[src/rtl/fetch_pkg.sv]
// Shared types and constants for the instruction-fetch block.
//   fetch_state_t : FSM encoding (FETCH=0, STALL=1, HALT=2), also exported on fetch_state
//   fetch_entry_t : one queue entry, {pc, inst}
//   PC_STEP       : byte increment between sequential fetches
//   RESET_PC_DEF  : default byte PC loaded on reset
package fetch_pkg;

    typedef enum logic [1:0] {
        FETCH = 2'd0,
        STALL = 2'd1,
        HALT  = 2'd2
    } fetch_state_t;

    typedef struct packed {
        logic [31:0] pc;
        logic [31:0] inst;
    } fetch_entry_t;

    localparam logic [31:0] PC_STEP      = 32'd4;
    localparam logic [31:0] RESET_PC_DEF = 32'h0000_0000;

endpackage

[src/rtl/rom_fetch_ctrl_if.sv]
// Fetch-side buses of rom_fetch_ctrl.
//   rom_addr/rom_data                     : asynchronous-read instruction ROM port
//   inst_valid/inst_ready/inst_data/inst_pc : valid/ready handshake towards decode
// master = the fetch controller, slave = ROM plus decode.
interface rom_fetch_ctrl_if #(
    parameter int ADDR_W = 10,
    parameter int DATA_W = 32
);
    logic [ADDR_W-1:0] rom_addr;
    logic [DATA_W-1:0] rom_data;
    logic              inst_valid;
    logic              inst_ready;
    logic [DATA_W-1:0] inst_data;
    logic [31:0]       inst_pc;

    modport master (
        output rom_addr,
        input  rom_data,
        output inst_valid,
        input  inst_ready,
        output inst_data,
        output inst_pc
    );

    modport slave (
        input  rom_addr,
        output rom_data,
        input  inst_valid,
        output inst_ready,
        input  inst_data,
        input  inst_pc
    );
endinterface

[src/rtl/fetch_queue.sv]
// Circular instruction queue of fetch_entry_t.
//   clk, rst      : clock, synchronous active-high reset (empties the queue)
//   push, wdata   : enqueue; accepted when not full, or when full with a pop in the same cycle
//   pop, rdata    : dequeue the head; rdata reads as 0 while empty
//   flush         : discard all entries at the edge
//   full, empty, count : occupancy
module fetch_queue
    import fetch_pkg::*;
#(
    parameter int DEPTH = 2
) (
    input  logic                     clk,
    input  logic                     rst,
    input  logic                     push,
    input  logic                     pop,
    input  logic                     flush,
    input  fetch_entry_t             wdata,
    output fetch_entry_t             rdata,
    output logic                     full,
    output logic                     empty,
    output logic [$clog2(DEPTH):0]   count
);
    localparam int PTR_W = $clog2(DEPTH);
    localparam int CNT_W = PTR_W + 1;

    fetch_entry_t     mem [DEPTH];
    logic [PTR_W-1:0] rd_ptr;
    logic [PTR_W-1:0] wr_ptr;
    logic             do_pop;
    logic             do_push;

    assign empty   = (count == '0);
    assign full    = (count == CNT_W'(DEPTH));
    assign do_pop  = pop & ~empty;
    assign do_push = push & (~full | do_pop);

    // Empty queue presents zeros so decode never sees stale or unknown data.
    assign rdata   = empty ? '0 : mem[rd_ptr];

    always_ff @(posedge clk) begin
        if (rst || flush) begin
            rd_ptr <= '0;
            wr_ptr <= '0;
            count  <= '0;
        end else begin
            if (do_push) wr_ptr <= wr_ptr + 1'b1;
            if (do_pop)  rd_ptr <= rd_ptr + 1'b1;
            case ({do_push, do_pop})
                2'b10:   count <= count + 1'b1;
                2'b01:   count <= count - 1'b1;
                default: count <= count;
            endcase
        end
    end

    // Storage carries data only; occupancy alone decides what is visible.
    always_ff @(posedge clk) begin
        if (do_push) mem[wr_ptr] <= wdata;
    end
endmodule

[src/rtl/rom_fetch_ctrl.sv]
// Instruction-fetch sequencer in front of an asynchronous-read ROM.
//   CLK, RESET        : clock, synchronous active-high reset
//   bus (master)      : ROM address/data and the decode valid/ready handshake
//   redirect_valid/pc : single-cycle branch/jump redirect to a byte address
//   halt              : level; suppresses new fetches while high
//   fetch_state       : current FSM state (FETCH/STALL/HALT)
// Owns the pc, fetches one word per cycle into fetch_queue whenever it has
// room, and absorbs stalls, redirects and halt. Priority: RESET > redirect >
// halt > normal push/pop.
module rom_fetch_ctrl
    import fetch_pkg::*;
#(
    parameter int          ADDR_W   = 10,
    parameter int          DATA_W   = 32,
    parameter logic [31:0] RESET_PC = RESET_PC_DEF,
    parameter int          QDEPTH   = 2
) (
    input  logic                    CLK,
    input  logic                    RESET,
    rom_fetch_ctrl_if.master        bus,
    input  logic                    redirect_valid,
    input  logic [31:0]             redirect_pc,
    input  logic                    halt,
    output logic [1:0]              fetch_state
);
    localparam int CNT_W = $clog2(QDEPTH) + 1;

    fetch_state_t      state_q, state_d;
    logic [31:0]       pc_q, pc_d;
    logic              pop;
    logic              space;
    logic              push;
    logic              q_pop;
    logic              flush;
    logic              q_full;
    logic              q_empty;
    logic [CNT_W-1:0]  q_count;
    fetch_entry_t      q_wdata;
    fetch_entry_t      q_rdata;
    logic              unused_pc_lsb;

    // Redirect targets are word aligned; the low bits are dropped.
    assign unused_pc_lsb = ^redirect_pc[1:0];

    assign pop   = bus.inst_valid & bus.inst_ready;
    assign space = ~q_full | pop;

    always_comb begin
        state_d = state_q;
        pc_d    = pc_q;
        push    = 1'b0;
        q_pop   = pop;
        flush   = 1'b0;
        if (redirect_valid) begin
            // The head being presented this cycle is killed, not consumed.
            flush   = 1'b1;
            q_pop   = 1'b0;
            pc_d    = {redirect_pc[31:2], 2'b00};
            state_d = halt ? HALT : FETCH;
        end else if (halt) begin
            state_d = HALT;
        end else begin
            // FETCH, STALL and HALT-with-halt-released all behave alike here:
            // fetch whenever the queue can take the word, and park in STALL
            // once it fills up with decode not consuming.
            push = space;
            if (push) pc_d = pc_q + PC_STEP;
            if (!pop && (q_full || (push && q_count == CNT_W'(QDEPTH - 1))))
                state_d = STALL;
            else
                state_d = FETCH;
        end
    end

    always_ff @(posedge CLK) begin
        if (RESET) begin
            state_q <= FETCH;
            pc_q    <= RESET_PC;
        end else begin
            state_q <= state_d;
            pc_q    <= pc_d;
        end
    end

    assign q_wdata = '{pc: pc_q, inst: 32'(bus.rom_data)};

    fetch_queue #(
        .DEPTH (QDEPTH)
    ) u_queue (
        .clk   (CLK),
        .rst   (RESET),
        .push  (push),
        .pop   (q_pop),
        .flush (flush),
        .wdata (q_wdata),
        .rdata (q_rdata),
        .full  (q_full),
        .empty (q_empty),
        .count (q_count)
    );

    // Only the low word-address bits reach the ROM, so fetch wraps the ROM
    // while inst_pc keeps the full byte address.
    assign bus.rom_addr   = pc_q[ADDR_W+1:2];
    assign bus.inst_valid = ~q_empty;
    assign bus.inst_data  = DATA_W'(q_rdata.inst);
    assign bus.inst_pc    = q_rdata.pc;
    assign fetch_state    = state_q;
endmodule

[src/flat_wrapper.sv]
// flat-port wrapper written by rule: the top's interface ports become plain ports
module rom_fetch_ctrl_flat import fetch_pkg::*;
#(
    parameter int          ADDR_W   = 10,
    parameter int          DATA_W   = 32,
    parameter logic [31:0] RESET_PC = RESET_PC_DEF,
    parameter int          QDEPTH   = 2
)
  (CLK, RESET, redirect_valid, redirect_pc, halt, fetch_state, bus_rom_addr, bus_rom_data, bus_inst_valid, bus_inst_ready, bus_inst_data, bus_inst_pc);
  rom_fetch_ctrl_if #(.ADDR_W(ADDR_W), .DATA_W(DATA_W)) bus_i ();
  input  logic CLK;
  input  logic RESET;
  input  logic redirect_valid;
  input  logic [31:0] redirect_pc;
  input  logic halt;
  output logic [1:0] fetch_state;
  output wire logic [$bits(bus_i.rom_addr)-1:0] bus_rom_addr;
  input wire logic [$bits(bus_i.rom_data)-1:0] bus_rom_data;
  output wire logic [$bits(bus_i.inst_valid)-1:0] bus_inst_valid;
  input wire logic [$bits(bus_i.inst_ready)-1:0] bus_inst_ready;
  output wire logic [$bits(bus_i.inst_data)-1:0] bus_inst_data;
  output wire logic [$bits(bus_i.inst_pc)-1:0] bus_inst_pc;
  assign bus_rom_addr = bus_i.rom_addr;
  assign bus_i.rom_data = bus_rom_data;
  assign bus_inst_valid = bus_i.inst_valid;
  assign bus_i.inst_ready = bus_inst_ready;
  assign bus_inst_data = bus_i.inst_data;
  assign bus_inst_pc = bus_i.inst_pc;
  rom_fetch_ctrl #(.ADDR_W(ADDR_W), .DATA_W(DATA_W), .RESET_PC(RESET_PC), .QDEPTH(QDEPTH)) u_core (.CLK(CLK), .RESET(RESET), .bus(bus_i), .redirect_valid(redirect_valid), .redirect_pc(redirect_pc), .halt(halt), .fetch_state(fetch_state));
endmodule
[config.mk]
export PLATFORM = ihp-sg13g2
export DESIGN_NAME = rom_fetch_ctrl_flat
export DESIGN_NICKNAME = d
export VERILOG_FILES = /design/src/rtl/fetch_pkg.sv /design/src/rtl/rom_fetch_ctrl_if.sv /design/src/rtl/fetch_queue.sv /design/src/rtl/rom_fetch_ctrl.sv /design/src/flat_wrapper.sv
export SDC_FILE = /design/constraint.sdc
export NUM_CORES = 1
export LEC_CHECK = 0
export BUFFER_PORTS_ARGS = -buffer_cell sg13g2_buf_2
export CORE_AREA = 30 30 163 232
export CTS_CLUSTER_SIZE = 6
export DETAILED_ROUTE_END_ITERATION = 16
export DIE_AREA = 0 0 193 262
export PLACE_DENSITY = 0.81
export SYNTH_ARGS = -nofsm -noshare
export SYNTH_HDL_FRONTEND = slang
export SYNTH_SLANG_ARGS = --single-unit
export TNS_END_PERCENT = 30
[constraint.sdc]
create_clock -name CLK -period 1.5 [get_ports CLK]
set_clock_uncertainty 0.15 [all_clocks]
set_input_delay 0.15 -clock CLK [delete_from_list [all_inputs] [get_ports CLK]]
set_output_delay 0.15 -clock CLK [all_outputs]
set_load 0.02 [all_outputs]
==> flow_metrics.env <==
export IMPL_outcome="complete, but fails checks"
export IMPL_violations="fanout limit, setup timing"
export IMPL_portBuffers=141
export IMPL_wl_metal3_mm=13.2
export IMPL_worst_setup_path_end_kind="output pin"
export IMPL_wire_per_inst_um=27.2
export IMPL_drv_fanout=1
export IMPL_syn_inst=760
export IMPL_clk_pin_slew_worst_paths_ps=30
export IMPL_hold_viol=0
export IMPL_cp_num_buf_inv=4
export IMPL_synthXorXnorAreaFrac_pct=2.56
export IMPL_num_tap_cells=0
export IMPL_core_um2=26500
export IMPL_die_w_um=193
export IMPL_via_per_inst=5.50
export IMPL_clk_latency_ps=360
export IMPL_dieArea_um2=50600
export IMPL_yosys_warnings=1
export IMPL_drive_gt1_share_pct=24.9
export IMPL_placed_cells=1089
export IMPL_clock_sinks=161
export IMPL_antennaDiodeCount=0
export IMPL_grt_max_degree=17
export IMPL_cts_tree="built"
export IMPL_drc=0
export IMPL_crit_arrival_ps=1210
export IMPL_nNetsFinal=1285
export IMPL_fin_tns_setup_ps=-15.7
export IMPL_synth_comb_area_leader="simple AND/OR/NAND/NOR gates"
export IMPL_finalSetupViolCount=2
export IMPL_slew_violations=0
export IMPL_gp_congestion=0.522
export IMPL_start_kind="flop"
export IMPL_leakagePower_nw=568
export IMPL_highest_layer="Metal4"
export IMPL_instances_no_fill=1215
export IMPL_max_stage_delay_ps=190
export IMPL_crit_fanout=8
export IMPL_dpl_hpwl_mm=23.0
export IMPL_final_cell_mix="tiehi, dfrbpq_1, buf_2"
export IMPL_rows=53
export IMPL_synth_mux_area_share_pct=14.1
export IMPL_clock_fmax_mhz=662
export IMPL_start_util_pct=55.6
export IMPL_ant_nets=0
export IMPL_cts_path_max_buffers=3
export IMPL_grtUsageTotal_pct=8.43
export IMPL_register_area_um2=7900
export IMPL_fillCellCount=969
export IMPL_holdWs_ps=36.4
export IMPL_antenna_found_initial=0
export IMPL_synth_cell_type_count=33
export IMPL_ys_seq_area_share_pct=53.4
export IMPL_totalWireLength_mm=33.1
export IMPL_routed_via_count=6684
export IMPL_ir_drop_mv=12.4
export IMPL_drv_cap=0
export IMPL_crit_top_cell="buf_2"
export IMPL_setup_slack_ps=-9.50
export IMPL_layout_commonest_cell="tiehi"
export IMPL_avgSynthCellArea_um2=19.4
export IMPL_dr_wl_metal4_mm=1.18
export IMPL_numCtsBuffers=49
export IMPL_areaGrowthSynthToFinish_pct=39.6
export IMPL_worstSetupPathType="reg -> out"
export IMPL_cp_slowest_cell="dfrbpq_2"
export IMPL_r2r_cells=6
export IMPL_finalCriticalPeriod_ps=1510
export IMPL_synth_simple_area_share_pct=15.1
export IMPL_required_ps=1200
export IMPL_firstDrtPassIters=5
export IMPL_hold_end="u_core.u_queue.mem[1][36]"
export IMPL_min_path_cells=5
export IMPL_synth_flop_cell="dfrbpq_1"
export IMPL_ff2ff_setup_slack_ps=70
export IMPL_ios=146
export IMPL_r2r_start="u_core.u_queue.count[0]"
export IMPL_first_global_vias=6944
export IMPL_hp_start="redirect_valid"
export IMPL_timing_rr_end="u_core.pc_q[4]"
export IMPL_worstPathCellList="buf_8, buf_2, buf_4, nand2b_1, a21oi_1, buf_2"
export IMPL_slew_headroom_pct=90.9
export IMPL_syn_area_um2=14800
export IMPL_worst_pin_slew_ps=229
export IMPL_drtIter0Drc=344
export IMPL_gr_total_overflow=0
export IMPL_hp_class="in -> reg"
export IMPL_power_density_nw_per_um2=621
export IMPL_ys_ff_latch=161
export IMPL_fp_dieH_um=262
export IMPL_multi_input_area_um2=6040
export IMPL_synth_compound_gate_area_share_pct=7.89
export IMPL_rsz0062_at_grt="true"
export IMPL_grt_first_pass_wirelength_mm=48.5
export IMPL_path_delay_family="buffers and inverters"
export IMPL_cts_root_buf="buf_8"
export IMPL_metal2_length_mm=18.7
export IMPL_post_route_period_util_pct=101
export IMPL_ctsHtreeMaxLevel=5
## tightest hold or removal path, cell delays in order
cell and delay (ps):
buf_2 90, inv_2 60, nand3_1 70, buf_8 90, o21ai_1 50
## worst max-delay path by stage
stage                                  from                   endpoint  depth (start not counted)
global placement             bus_inst_ready  u_core.u_queue.mem[0][58]                          8
finish                                 flop          bus_inst_data[20]                          6
CTS                 u_core.u_queue.count[1]           bus_inst_data[1]                          7
global route                           flop          bus_inst_data[20]                          6
floorplan                    u_core.pc_q[6]            u_core.pc_q[31]                          7
detailed placement           bus_inst_ready  u_core.u_queue.mem[0][57]                          8
## stage by stage
step	setup slack, ps	instance area, µm²	utilization, %	total power, mW
4_1_cts	-0.896	20100	75.8	12.7
3_3_place_gp	70.2	17300	65.1	7.94
5_1_grt	-88.4	20600	77.7	13.2
6_report	-9.50	20600	77.7	12.8
3_5_place_dp	59.5	17300	65.1	8.00
2_1_floorplan	205	15900	-	7.66
## Yosys cell counts (all sizes together), types with 2 or more instances
| master | number | area [µm²] |
|---|---|---|
| nor3 | 17 | 154 |
| and4 | 9 | 134 |
| and3 | 2 | 25.4 |
| nand2 | 89 | 650 |
| nand3 | 12 | 109 |
| mux2 | 115 | 2090 |
| a21oi | 91 | 831 |
| a21o | 2 | 25.4 |
| inv | 14 | 78.0 |
| or3 | 3 | 38.1 |
| o21ai | 34 | 308 |
| and2 | 2 | 18.1 |
| nor2b | 2 | 21.8 |
| nand4 | 4 | 43.5 |
| nand2b | 65 | 590 |
| dfrbpq | 161 | 7890 |
| nor4 | 20 | 348 |
| xnor2 | 25 | 363 |
| buf | 78 | 936 |
| nor2 | 11 | 79.8 |
## flip-flops by register name, indices dropped and copies added (netlist names), named ones only
name and count:
u_core.u_queue.wr_ptr 1, u_core.u_queue.rd_ptr 1, u_core.pc_q 30, u_core.u_queue.count 2, u_core.u_queue.mem 124, u_core.fetch_state 2
## logic make-up (layout without fill, tap and decap cells)
kind of cell,after synthesis,count (layout)
other,2,163
and+or+nand+nor,237,237
xor gates and xnor gates,26,26
buffers and inverters,92,386
muxes,115,115
AOI/OAI and AO/OA,127,127
DFF,161,161
## report_power, final
| part | internal, mW | total, mW | switching, mW |
|---|---|---|---|
| logic | 0.701 | 1.23 | 0.529 |
| registers | 6.70 | 6.98 | 0.277 |
| clock network | 3.16 | 4.59 | 1.43 |
## area by class of cell
| class | instances | area share [%] |
|---|---|---|
| clock inverters | 1 | 0.0264 |
| clock buffers | 49 | 7.30 |
| flip-flops and latches | 161 | 38.3 |
| repair buffers | 322 | 18.9 |
| tie cells | 163 | 5.74 |
| inverters | 14 | 0.387 |
| multi-input cells | 505 | 29.3 |
## layer usage
metal	vias up	global-route usage, %
Metal5	-	0
Metal4	0	0.287
Metal3	149	12.0
Metal2	3060	22.5
Metal1	3475	-
## what timing repair did
item | in CTS | in global routing
setup buffers | 1 | 3
hold buffers | 73 | 0
resized for setup | 30 | 73
setup endpoints to repair | 57 | 83
endpoints found under the hold margin | 100 | 0
pin swaps | 0 | 2
(Power assumes the default switching activity.)
